[config.mk]
export PLATFORM = asap7
export DESIGN_NAME = bin2bcd_scan_flat
export DESIGN_NICKNAME = d
export VERILOG_FILES = /design/src/rtl/bin2bcd_scan_if.sv /design/src/rtl/bin2bcd_scan.sv /design/src/flat_wrapper.sv
export SDC_FILE = /design/constraint.sdc
export NUM_CORES = 1
export LEC_CHECK = 0
export BUFFER_PORTS_ARGS = -buffer_cell BUFx3_ASAP7_75t_R
export CORE_ASPECT_RATIO = 1.25
export CORE_MARGIN = 1
export CORE_UTILIZATION = 64
export CORNER = TC
export CTS_CLUSTER_SIZE = 12
export DETAILED_ROUTE_END_ITERATION = 12
export PLACE_DENSITY = 0.86
export SLEW_MARGIN = 20
export SYNTH_ARGS = -nofsm -noshare
export SYNTH_HDL_FRONTEND = slang
export SYNTH_SLANG_ARGS = --single-unit
[constraint.sdc]
# times in ps, capacitances in fF
create_clock -name w_clk -period 421 [get_ports w_clk]
set_input_delay 0 -clock w_clk [delete_from_list [all_inputs] [get_ports w_clk]]
set_output_delay 0 -clock w_clk [all_outputs]
set_load 5 [all_outputs]
[src/rtl/bin2bcd_scan_if.sv]
`default_nettype none
// ============================================================================
// Module  : bin2bcd_scan_if
// Brief   : Value handshake and scanned digit bus for bin2bcd_scan.
// Revision: 1.0
// ============================================================================
interface bin2bcd_scan_if #(
  parameter int WIDTH  = 8,
  parameter int DIGITS = 3
);
  logic              w_in_valid;
  logic [WIDTH-1:0]  w_in_data;
  logic              r_in_ready;
  logic              r_busy;
  logic [DIGITS-1:0] r_sel;
  logic [3:0]        w_digit;

  modport master (
    output w_in_valid, w_in_data,
    input  r_in_ready, r_busy, r_sel, w_digit
  );

  modport slave (
    input  w_in_valid, w_in_data,
    output r_in_ready, r_busy, r_sel, w_digit
  );
endinterface
`default_nettype wire

[src/rtl/bin2bcd_scan.sv]
`default_nettype none
// ============================================================================
// Module  : bin2bcd_scan
// Brief   : Serial double-dabble binary-to-BCD converter with one-hot digit scan.
// Revision: 1.0
// ============================================================================
module bin2bcd_scan #(
  parameter int WIDTH    = 8,
  parameter int DIGITS   = 3,
  parameter int SCAN_DIV = 4,
  parameter int BLANK    = 1
) (
  input  wire logic      w_clk,
  input  wire logic      w_rst,
  bin2bcd_scan_if.slave  bus
);

  // Decimal digits needed for 2^WIDTH-1: ceil(WIDTH*log10(2)).
  localparam int MIN_DIGITS = (WIDTH * 30103 + 99999) / 100000;
  localparam int BCD_W      = 4 * DIGITS;
  localparam int CNT_W      = (WIDTH > 1) ? $clog2(WIDTH) : 1;
  localparam int SCAN_W     = (SCAN_DIV > 1) ? $clog2(SCAN_DIV) : 1;

  localparam logic [CNT_W-1:0]  CNT_LAST  = CNT_W'(WIDTH - 1);
  localparam logic [SCAN_W-1:0] SCAN_LAST = SCAN_W'(SCAN_DIV - 1);

  generate
    if (WIDTH < 1) begin : g_bad_width
      $error("bin2bcd_scan: WIDTH must be at least 1");
    end
    if (DIGITS < MIN_DIGITS) begin : g_bad_digits
      $error("bin2bcd_scan: DIGITS too small to hold a WIDTH-bit value");
    end
    if (SCAN_DIV < 1) begin : g_bad_scan_div
      $error("bin2bcd_scan: SCAN_DIV must be at least 1");
    end
  endgenerate

  typedef enum logic [0:0] {
    S_IDLE = 1'b0,
    S_CONV = 1'b1
  } state_t;

  state_t              state_q;
  logic [WIDTH-1:0]    shift_q;
  logic [WIDTH-1:0]    shift_d;
  logic [BCD_W-1:0]    work_q;
  logic [BCD_W-1:0]    work_d;
  logic [BCD_W-1:0]    work_adj;
  logic [CNT_W-1:0]    cnt_q;
  logic [BCD_W-1:0]    disp_q;
  logic                ready_q;
  logic                busy_q;
  logic [SCAN_W-1:0]   scan_q;
  logic [DIGITS-1:0]   sel_q;
  logic [DIGITS-1:0]   sel_d;
  logic [DIGITS:0]     upper_zero;
  logic [3:0]          digit_mux;

  // One double-dabble iteration: add-3 correction, then shift the pair left.
  always_comb begin
    work_adj = work_q;
    for (int i = 0; i < DIGITS; i++) begin
      if (work_q[4*i +: 4] >= 4'd5) begin
        work_adj[4*i +: 4] = work_q[4*i +: 4] + 4'd3;
      end
    end
    work_d  = {work_adj[BCD_W-2:0], shift_q[WIDTH-1]};
    shift_d = shift_q << 1;
  end

  always_comb begin
    sel_d = (sel_q << 1) | (sel_q >> (DIGITS - 1));
  end

  always_ff @(posedge w_clk or posedge w_rst) begin
    if (w_rst) begin
      state_q <= S_IDLE;
      shift_q <= '0;
      work_q  <= '0;
      cnt_q   <= '0;
      disp_q  <= '0;
      ready_q <= 1'b1;
      busy_q  <= 1'b0;
      scan_q  <= '0;
      sel_q   <= DIGITS'(1);
    end else begin
      if (scan_q == SCAN_LAST) begin
        scan_q <= '0;
        sel_q  <= sel_d;
      end else begin
        scan_q <= scan_q + 1'b1;
      end

      case (state_q)
        S_IDLE: begin
          if (bus.w_in_valid && ready_q) begin
            shift_q <= bus.w_in_data;
            work_q  <= '0;
            cnt_q   <= '0;
            ready_q <= 1'b0;
            busy_q  <= 1'b1;
            state_q <= S_CONV;
          end
        end
        S_CONV: begin
          shift_q <= shift_d;
          work_q  <= work_d;
          cnt_q   <= cnt_q + 1'b1;
          if (cnt_q == CNT_LAST) begin
            disp_q  <= work_d;
            ready_q <= 1'b1;
            busy_q  <= 1'b0;
            state_q <= S_IDLE;
          end
        end
        default: begin
          state_q <= S_IDLE;
          ready_q <= 1'b1;
          busy_q  <= 1'b0;
        end
      endcase
    end
  end

  // upper_zero[i]: display digits i..DIGITS-1 are all zero.
  always_comb begin
    upper_zero         = '0;
    upper_zero[DIGITS] = 1'b1;
    for (int i = DIGITS - 1; i >= 0; i--) begin
      upper_zero[i] = (disp_q[4*i +: 4] == 4'd0) && upper_zero[i+1];
    end
  end

  always_comb begin
    digit_mux = 4'hF;
    for (int i = 0; i < DIGITS; i++) begin
      if (sel_q[i]) begin
        if ((BLANK != 0) && (i > 0) && upper_zero[i]) begin
          digit_mux = 4'hF;
        end else begin
          digit_mux = disp_q[4*i +: 4];
        end
      end
    end
  end

  assign bus.r_in_ready = ready_q;
  assign bus.r_busy     = busy_q;
  assign bus.r_sel      = sel_q;
  assign bus.w_digit    = digit_mux;

endmodule
`default_nettype wire
[src/flat_wrapper.sv]
// flat-port wrapper written by rule: the top's interface ports become plain ports
module bin2bcd_scan_flat 
#(
  parameter int WIDTH    = 8,
  parameter int DIGITS   = 3,
  parameter int SCAN_DIV = 4,
  parameter int BLANK    = 1
)
  (w_clk, w_rst, bus_w_in_valid, bus_w_in_data, bus_r_in_ready, bus_r_busy, bus_r_sel, bus_w_digit);
  bin2bcd_scan_if #(.WIDTH(WIDTH), .DIGITS(DIGITS)) bus_i ();
  input  wire logic w_clk;
  input  wire logic w_rst;
  input wire logic [$bits(bus_i.w_in_valid)-1:0] bus_w_in_valid;
  input wire logic [$bits(bus_i.w_in_data)-1:0] bus_w_in_data;
  output wire logic [$bits(bus_i.r_in_ready)-1:0] bus_r_in_ready;
  output wire logic [$bits(bus_i.r_busy)-1:0] bus_r_busy;
  output wire logic [$bits(bus_i.r_sel)-1:0] bus_r_sel;
  output wire logic [$bits(bus_i.w_digit)-1:0] bus_w_digit;
  assign bus_i.w_in_valid = bus_w_in_valid;
  assign bus_i.w_in_data = bus_w_in_data;
  assign bus_r_in_ready = bus_i.r_in_ready;
  assign bus_r_busy = bus_i.r_busy;
  assign bus_r_sel = bus_i.r_sel;
  assign bus_w_digit = bus_i.w_digit;
  bin2bcd_scan #(.WIDTH(WIDTH), .DIGITS(DIGITS), .SCAN_DIV(SCAN_DIV), .BLANK(BLANK)) u_core (.w_clk(w_clk), .w_rst(w_rst), .bus(bus_i));
endmodule
==> results of run 1 <==
==> routing by layer <==
metal  part of all wire  up-vias
M3                 0.57      109
M2                 0.33     1243
M5                0.022        0
M7                    0        -
M4                0.080       12
M6                    0        0
M1                    -      873
==> through the flow <==
stage,instances,area (sq um),worst slack [ps],hold WS (ps),utilization
3_5_place_dp,332,38.08,155.9,34.50,0.7569
5_1_grt,360,40.36,134.8,0.2734,0.8021
4_1_cts,360,40.36,144.5,2.976,0.8021
2_1_floorplan,263,35.36,183.3,18.90,-
6_report,360,40.36,143.4,3.795,0.8021
3_3_place_gp,332,38.08,160.2,34.35,0.7569
==> kinds of logic after synthesis <==
family	after synthesis	synth area share
buffers and inverters	39	0.06307
other	1	0.001305
AND/OR/NAND/NOR	48	0.1440
AO/OA/AOI/OAI	86	0.2862
XOR/XNOR	4	0.01914
flip-flops	43	0.4863
==> synth_stat cells (3+ instances only) <==
master	n	area (sq um)
NAND3x1	3	0.4811
AND3x1	4	0.3499
OR3x1	3	0.2624
AOI21x1	19	2.216
OA21x2	16	1.633
AND2x2	9	0.7873
AO21x1	22	1.925
NAND2x1	16	1.400
INVx1	28	1.225
OAI22x1	14	2.041
AND2x4	3	0.4374
DFFASRHQNx1	43	16.30
OA211x2	10	1.166
BUFx2	9	0.6561
NOR2x1	4	0.3499
==> sequential cells by signal (all words and copies together) (netlist names) <==
| name | count |
|---|---|
| u_core.cnt_q | 3 |
| u_core.work_q | 12 |
| u_core.bus.r_in_ready | 1 |
| u_core.shift_q | 8 |
| u_core.scan_q | 2 |
| u_core.disp_q | 12 |
| u_core.bus.r_sel | 3 |
| u_core.state_q | 1 |
| u_core.bus.r_busy | 1 |
==> power groups by stage <==
stage / sequential (mW) / combinational (mW) / clock, mW
4_1_cts: 0.0830 / 0.0112 / 0.0694
3_3_place_gp: 0.0862 / 0.00805 / 0
2_1_floorplan: 0.0863 / 0.00545 / 0
6_report: 0.0830 / 0.0115 / 0.0687
5_1_grt: 0.0829 / 0.0122 / 0.0728
3_5_place_dp: 0.0862 / 0.00808 / 0
==> layout by cell type, fill, tap and decap left out <==
cell	instances
DFFASRHQNx1	43
TIEHIx1	43
INVx1	28
BUFx2	25
AO21x1	22
BUFx3	22
AOI21x1	19
NAND2x1	16
OA21x2	16
OAI22x1	14
OA211x2	10
AND2x2	9
NOR2x1	4
AND3x1	4
NAND3x1	3
AND2x4	3
OR3x1	3
AO32x1	2
XNOR2x2	2
OAI21x1	2
XOR2x2	2
AND4x1	2
OR2x6	1
OR3x2	1
NOR3x1	1
OA22x2	1
AND5x1	1
INVx3	1
BUFx8	1
BUFx10	1
==> repair_timing <==
action / 4_1_cts / 5_1_grt
hold buffers: 20 / 0
endpoints found under the hold margin: 26 / 0
setup buffers: 0 / 0
==> worst max path at each step <==
stage,startpoint,to,slack [ps],cells past startpoint
CTS,u_core.disp_q[10],bus_w_digit[2],145,5
finish,u_core.disp_q[9],bus_w_digit[2],143,5
global route,u_core.disp_q[10],bus_w_digit[2],135,5
floorplan,u_core.cnt_q[0],u_core.disp_q[1],183,5
detailed placement,u_core.state_q,u_core.disp_q[0],156,4
global placement,u_core.state_q,u_core.disp_q[0],160,4
==> cell type report <==
class / count / area [sq um] / share of cell area
sequential: 43 / 16.30 / 0.4039
clock inverter: 1 / 0.07290 / 0.001806
tie: 43 / 1.881 / 0.04660
clock buffer: 7 / 0.7436 / 0.01842
timing repair buffer: 42 / 3.383 / 0.08382
inverter: 28 / 1.225 / 0.03035
tap: 58 / 1.691 / 0.04191
multi-input combinational: 138 / 15.06 / 0.3732
==> tightest hold or removal path: stages <==
cell and delay, ps:
BUFx2 15, BUFx3 16, BUFx2 17, OA211x2 30
==> flow_summary.toml, run 1 <==
[cts]
clk_latency_ps = 54
htreeDepth = 2
ctsResizeCount = 0
clock_sinks = 43
cts_buffers = 5
root_buffer = "BUFx2"
clockBufferDepth = 2
clk_pin_slew_ps = 37
cts_tree = "built"

[flow_run]
max_cap_violations = 0

[timing]
slew_viol_final = 0
fin_crit_sh = 0.6594
clock.fmax_mhz = 3602
period_minus_slack_ps = 277.6
timing.slew.headroom = 0.4625
grt_setup_unrepaired = "no"
skew_ps = 4.595
tns_ps = 0
tightest_slew_ps = 172.0
finalSetupViolCount = 0
hold_viol_final = 0

[global_route]
grtUsagem2 = 0.1774
grt_max_degree = 27
grt_use_m3 = 0.1956
grt_use_m4 = 0.02506
grt_busiest_layer = "M3"
grt_use_total = 0.08686
grt_pass1_vias = 2161
overflow = 0
grt_pass1_wl_microns = 939

[synthesis]
ys_types = 28
netlist_area_sq_um = 33.52
synth_area_per_cell_sq_um = 0.1517
synth_cells = 221
ys_seq_area_frac = 0.4863
synth_seq_cells = 43
yosysWarnings = 1
synth_ff_type = "DFFASRHQNx1"
ys_async_sr_fraction = 1.000

[worst_setup_path]
crit_slowest_cell = "DFFASRHQNx1"
critPathTopFamily = "flip-flops"
cp.arrival_ps = 278
crit_path_max_incr_delay_ps = 83
reg2reg_slack_ps = 149
ff2ff_path_depth = 4
worstPathMaxFanout = 6
end_kind = "primary output"
r2r_start = "u_core.state_q"
crit_chain = "AND5x1 > NAND2x1 > OA211x2 > OAI22x1 > BUFx3"
critPathLaunchType = "register"
path_class = "reg2out"
worstReg2RegEnd = "u_core.disp_q[0]"
critPathBufInv = 1
required_ps = 421

[layout]
drive_above_1_share = 0.3146
final_nets = 312
fill_cells = 233
synthToLayoutAreaGrowth_pct = 20.40
diodes = 0

[power]
seq_power_share = 0.508
power_density_mw_per_mm2 = 4043
p_leak_nw = 36.14
internal_power_mw = 0.1184
p_total_mw = 0.1632
clockPowerShare = 0.421
switching_share = 0.2743
peakVddDrop_mv = 1.338
p_switching_mw = 0.04475
comb_power_share = 0.070

[floorplanning]
die_x_microns = 8.472
core-area_sq_um = 50.32
design.die.area_sq_um = 85.48
io_pins = 20
rows = 29
die-height_microns = 10.09
start_util = 0.6662

[route]
route.m3.wl_microns = 312
ant_nets = 0
vias = 2237
first_iter_violations = 29
route.m4.wl_microns = 44
firstDrtPassIters = 4
drc = 0
wl_per_cell_microns = 1.531
via_per_inst = 6.214
wl_microns = 551
wl_m2_microns = 181

[min_path]
hp-start = "bus_w_in_data[0]"
min_path_type = "in2reg"
holdPathEnd = "u_core.shift_q[0]"
min_path_cells = 4

[placed_design]
numPortBuffers = 19
place_hpwl_microns = 389.2
place_congestion = 0.5519

[status]
status = "completed"
Note: power is estimated with default switching activity, not from simulation.
==> inputs of run 2 (changes only) <==
--- a/config.mk
+++ b/config.mk
@@ -8,11 +8,11 @@
 export BUFFER_PORTS_ARGS = -buffer_cell BUFx3_ASAP7_75t_R
 export CORE_ASPECT_RATIO = 1.25
 export CORE_MARGIN = 1
-export CORE_UTILIZATION = 64
+export CORE_UTILIZATION = 60
 export CORNER = TC
 export CTS_CLUSTER_SIZE = 12
 export DETAILED_ROUTE_END_ITERATION = 12
-export PLACE_DENSITY = 0.86
+export PLACE_DENSITY = 0.81
 export SLEW_MARGIN = 20
 export SYNTH_ARGS = -nofsm -noshare
 export SYNTH_HDL_FRONTEND = slang
==> constraint.sdc (replaced) <==
# times in ps, capacitances in fF
create_clock -name w_clk -period 268 [get_ports w_clk]
set_input_delay 0 -clock w_clk [delete_from_list [all_inputs] [get_ports w_clk]]
set_output_delay 0 -clock w_clk [all_outputs]
set_load 5 [all_outputs]
==> flow_summary.toml, run 2 (synthesized netlist as in run 1, its figures left out) <==
[worst_setup_path]
worstSetupStartpoint = "u_core.disp_q[9]"
worstReg2RegEnd = "u_core.disp_q[5]"
crit_path_end = "bus_w_digit[2]"
crit_chain = "AND5x1 > NAND2x1 > OA211x2 > OAI22x1 > BUFx3"
worstPathMaxFanout = 4
path_class = "reg2out"
r2r_start = "u_core.cnt_q[1]"
reg2reg_slack_ps = 28
cp.arrival_ps = 262
required_ps = 268
end_kind = "primary output"
ff2ff_path_depth = 4
critPathLaunchType = "register"
crit_slowest_cell = "DFFASRHQNx1"
crit_path_max_incr_delay_ps = 74

[placed_design]
place_hpwl_microns = 402.6
numPortBuffers = 19
place_congestion = 0.5452
place_area_sq_um = 38.96

[layout]
reg.largest.list = "u_core.disp_q (12), u_core.work_q (12), u_core.shift_q (8)"
fill_cells = 275
mostFrequentLayoutCells = "DFFASRHQNx1 (43), TIEHIx1 (43), BUFx3 (32)"
final_nets = 325
drive_above_1_share = 0.3439
synthToLayoutAreaGrowth_pct = 24.10
final_cell_area_sq_um = 41.60
utilization = 0.7732
diodes = 0

[route]
vias = 2363
drc = 0
ant_nets = 0
firstDrtPassIters = 3
wl_per_cell_microns = 1.495
wl_m2_microns = 191
route.m4.wl_microns = 47
dr.max_layer_used = "M5"
via_per_inst = 6.318
wl_microns = 559
first_iter_violations = 19
route.m3.wl_microns = 304

[floorplanning]
io_pins = 20
die_x_microns = 8.685
core-area_sq_um = 53.80
die-height_microns = 10.36
start_util = 0.6230
rows = 30
design.die.area_sq_um = 89.94

[cts]
clockBufferDepth = 2
clk_pin_slew_ps = 36
root_buffer = "BUFx2"
htreeDepth = 2
clk_latency_ps = 54
cts_buffers = 5
cts_tree = "built"
clock_sinks = 43

[timing]
tightest_slew_ps = 140.5
clock.fmax_mhz = 3821
period_minus_slack_ps = 261.7
fin_crit_sh = 0.9764
timing.slew.headroom = 0.5608
fin_hold_ws_ps = 3.501
hold_viol_final = 0
slew_viol_final = 0
finalSetupViolCount = 0
grt_setup_unrepaired = "yes"
skew_ps = 5.064

[global_route]
grt_pass1_wl_microns = 956
grt_use_total = 0.08047
grt_max_degree = 17
grt_pass1_vias = 2172
overflow = 0

[power]
power_density_mw_per_mm2 = 6103
p_total_mw = 0.2539
p_leak_nw = 38.75
peakVddDrop_mv = 2.188

[flow_run]
max_cap_violations = 0

[min_path]
min_path_type = "in2async"

[status]
status = "completed"
## run 2: critical path, delay by kind of cell (launching register included)
kind	cells	cell delay [ps]
compound gates	2	46
buf+inv	1	28
flops	1	74
simple gates	2	59
## run 2: what timing repair did
action,4_1_cts,5_1_grt
hold endpoints to repair,24,1
gates resized for setup,0,1
pin swaps,0,4
hold buffers,20,1
setup buffers,4,0
setup endpoints to repair,3,4
## run 2: power by group
part	leakage, nW	total (mW)	internal [mW]	switching [mW]
Sequential	7.47	0.130	0.130	0
Clock	0.887	0.104	0.0471	0.0570
Combinational	30.4	0.0194	0.00798	0.0114
Total	38.7	0.254	0.185	0.0683
## run 2: metrics by stage
step / setup slack (ps) / setup TNS [ps] / std cells
floorplan: 30.34 / 0 / 263
global placement: 35.04 / 0 / 342
detailed placement: 32.76 / 0 / 342
CTS: 5.824 / 0 / 373
global route: -3.445 / -6.732 / 374
finish: 6.315 / 0 / 374
## run 2: worst min path at each step
stage	depth (start not counted)	start	endpoint	slack (ps)
floorplan	1	bus_w_in_data[0]	u_core.shift_q[0]	19
global placement	2	bus_w_in_data[0]	u_core.shift_q[0]	34
detailed placement	2	bus_w_in_data[0]	u_core.shift_q[0]	34
CTS	4	bus_w_in_data[0]	u_core.shift_q[0]	2
global route	4	w_rst	u_core.work_q[3]	6
finish	4	w_rst	u_core.work_q[3]	4
## run 2: layer usage
layer,track usage,vias up
M6,0,0
M7,0,-
M5,0.02520,0
M2,0.1737,1310
M4,0.01995,18
M1,-,898
M3,0.1730,137
## run 2: cell type report
cell class                 count  area (sq um)  area share
sequential                    43         16.30      0.3919
multi-input combinational    138         15.06      0.3621
timing repair buffer          55         4.622      0.1111
tap                           60         1.750     0.04206
clock buffer                   7        0.7436     0.01788
inverter                      28         1.239     0.02979
tie                           43         1.881     0.04522
==> inputs of run 3 (changes only) <==
--- a/config.mk
+++ b/config.mk
@@ -6,7 +6,7 @@
 export NUM_CORES = 1
 export LEC_CHECK = 0
 export BUFFER_PORTS_ARGS = -buffer_cell BUFx3_ASAP7_75t_R
-export CORE_ASPECT_RATIO = 1.25
+export CORE_ASPECT_RATIO = 0.9
 export CORE_MARGIN = 1
 export CORE_UTILIZATION = 60
 export CORNER = TC
==> flow_summary.toml, run 3 (synthesized netlist as in run 1, its figures left out) <==
[power]
peakVddDrop_mv = 2.063
p_total_mw = 0.2555
p_leak_nw = 38.52
power_density_mw_per_mm2 = 6202

[layout]
final_nets = 324
reg.largest.list = "u_core.disp_q (12), u_core.work_q (12), u_core.shift_q (8)"
mostFrequentLayoutCells = "DFFASRHQNx1 (43), TIEHIx1 (43), BUFx3 (33)"
final_cell_area_sq_um = 41.20
drive_above_1_share = 0.3408
synthToLayoutAreaGrowth_pct = 22.92
diodes = 0

[min_path]
hp-start = "bus_w_in_data[0]"
min_path_type = "in2reg"

[worst_setup_path]
r2r_start = "u_core.cnt_q[1]"
critPathLaunchType = "register"
end_kind = "primary output"
cp.arrival_ps = 269
path_class = "reg2out"
required_ps = 268
worstSetupStartpoint = "u_core.disp_q[9]"
worstPathMaxFanout = 5

[route]
firstDrtPassIters = 4
via_per_inst = 6.423
wl_microns = 576
ant_nets = 0
vias = 2338
drc = 0
first_iter_violations = 30
wl_per_cell_microns = 1.582

[status]
failed_checks = "negative setup slack"
status = "finished, violations left"

[global_route]
grt_use_total = 0.08641
grt_pass1_wl_microns = 988
grt_use_m4 = 0.02031
grtUsagem2 = 0.2060
grt_use_m3 = 0.1684
overflow = 0
grt_pass1_vias = 2123
grt_max_degree = 19
grt_busiest_layer = "M2"

[timing]
setup_ws_ps = -1.001
grt_setup_unrepaired = "yes"
finalSetupViolCount = 2
hold_viol_final = 0
clock.fmax_mhz = 3717
skew_ps = 4.966
timing.slew.headroom = 0.5020
slew_viol_final = 0
fin_crit_sh = 1.004
period_minus_slack_ps = 269.0
tightest_slew_ps = 159.4

[floorplanning]
core-area_sq_um = 52.85
start_util = 0.6342
die-height_microns = 9.090
io_pins = 20
die_x_microns = 9.878
rows = 25
design.die.area_sq_um = 89.79

[cts]
clk_latency_ps = 54
clock_sinks = 43
htreeDepth = 2
clk_pin_slew_ps = 38
cts_tree = "built"
root_buffer = "BUFx2"
clockBufferDepth = 2
cts_buffers = 5

[placed_design]
place_hpwl_microns = 412.3
place_area_sq_um = 38.61
place_congestion = 0.5437
numPortBuffers = 19

[flow_run]
max_cap_violations = 0
[run 3: layout make-up]
type,count,area [sq um]
clock buffers,8,0.7873
well taps,50,1.458
flip-flops and latches,43,16.30
fillers,270,11.65
multi-input cells,138,15.06
repair buffers,54,4.491
tie cells,43,1.881
inverters,28,1.225
[run 3: where the power goes]
| group | internal, mW | total, mW | switching, mW |
|---|---|---|---|
| registers | 0.130 | 0.130 | 0 |
| clock network | 0.0476 | 0.106 | 0.0588 |
| logic | 0.00760 | 0.0188 | 0.0112 |
[run 3: critical path, stage by stage, from the launching register on]
cell and delay (ps):
DFFASRHQNx1 78, AND5x1 49, NAND2x1 13, OA211x2 34
OAI22x1 13, BUFx3 28
[run 3: worst paths after layout]
check                                     to  slack [ps]  cells past startpoint
setup / recovery              bus_w_digit[2]          -1                      5
hold / removal             u_core.shift_q[0]           4                      4
setup reg to reg            u_core.disp_q[6]          25                      4
hold reg to reg            u_core.shift_q[6]          51                      1
max in group asynchronous   u_core.disp_q[0]         168                      5
min in group asynchronous    u_core.cnt_q[2]          11                      4
[run 3: through the flow]
| stage | hold slack [ps] | worst slack (ps) | utilization | cells | setup TNS [ps] |
|---|---|---|---|---|---|
| after floorplan | 18.90 | 30.34 | - | 263 | 0 |
| after global placement | 33.90 | 34.22 | 0.7305 | 332 | 0 |
| after detailed placement | 34.05 | 30.36 | 0.7305 | 332 | 0 |
| after CTS | 1.757 | 0.04410 | 0.7796 | 364 | 0 |
| after global routing | 0.09232 | -10.62 | 0.7796 | 364 | -27.74 |
| final | 3.632 | -1.001 | 0.7796 | 364 | -1.712 |
[run 3: per-layer routing]
metal	vias to the layer above	share of wire	wire (microns)
M1	897	-	-
M2	1279	0.36	209
M3	143	0.50	288
M4	19	0.10	59
M5	0	0.031	18
M6	0	0	0
M7	-	0	0
[run 3: timing repair]
action | in CTS | in global routing
setup buffers | 4 | 0
pin swaps | 2 | 2
hold buffers | 20 | 0
endpoints found under the setup margin | 3 | 4
endpoints found under the hold margin | 28 | 0
resized for setup | 0 | 0
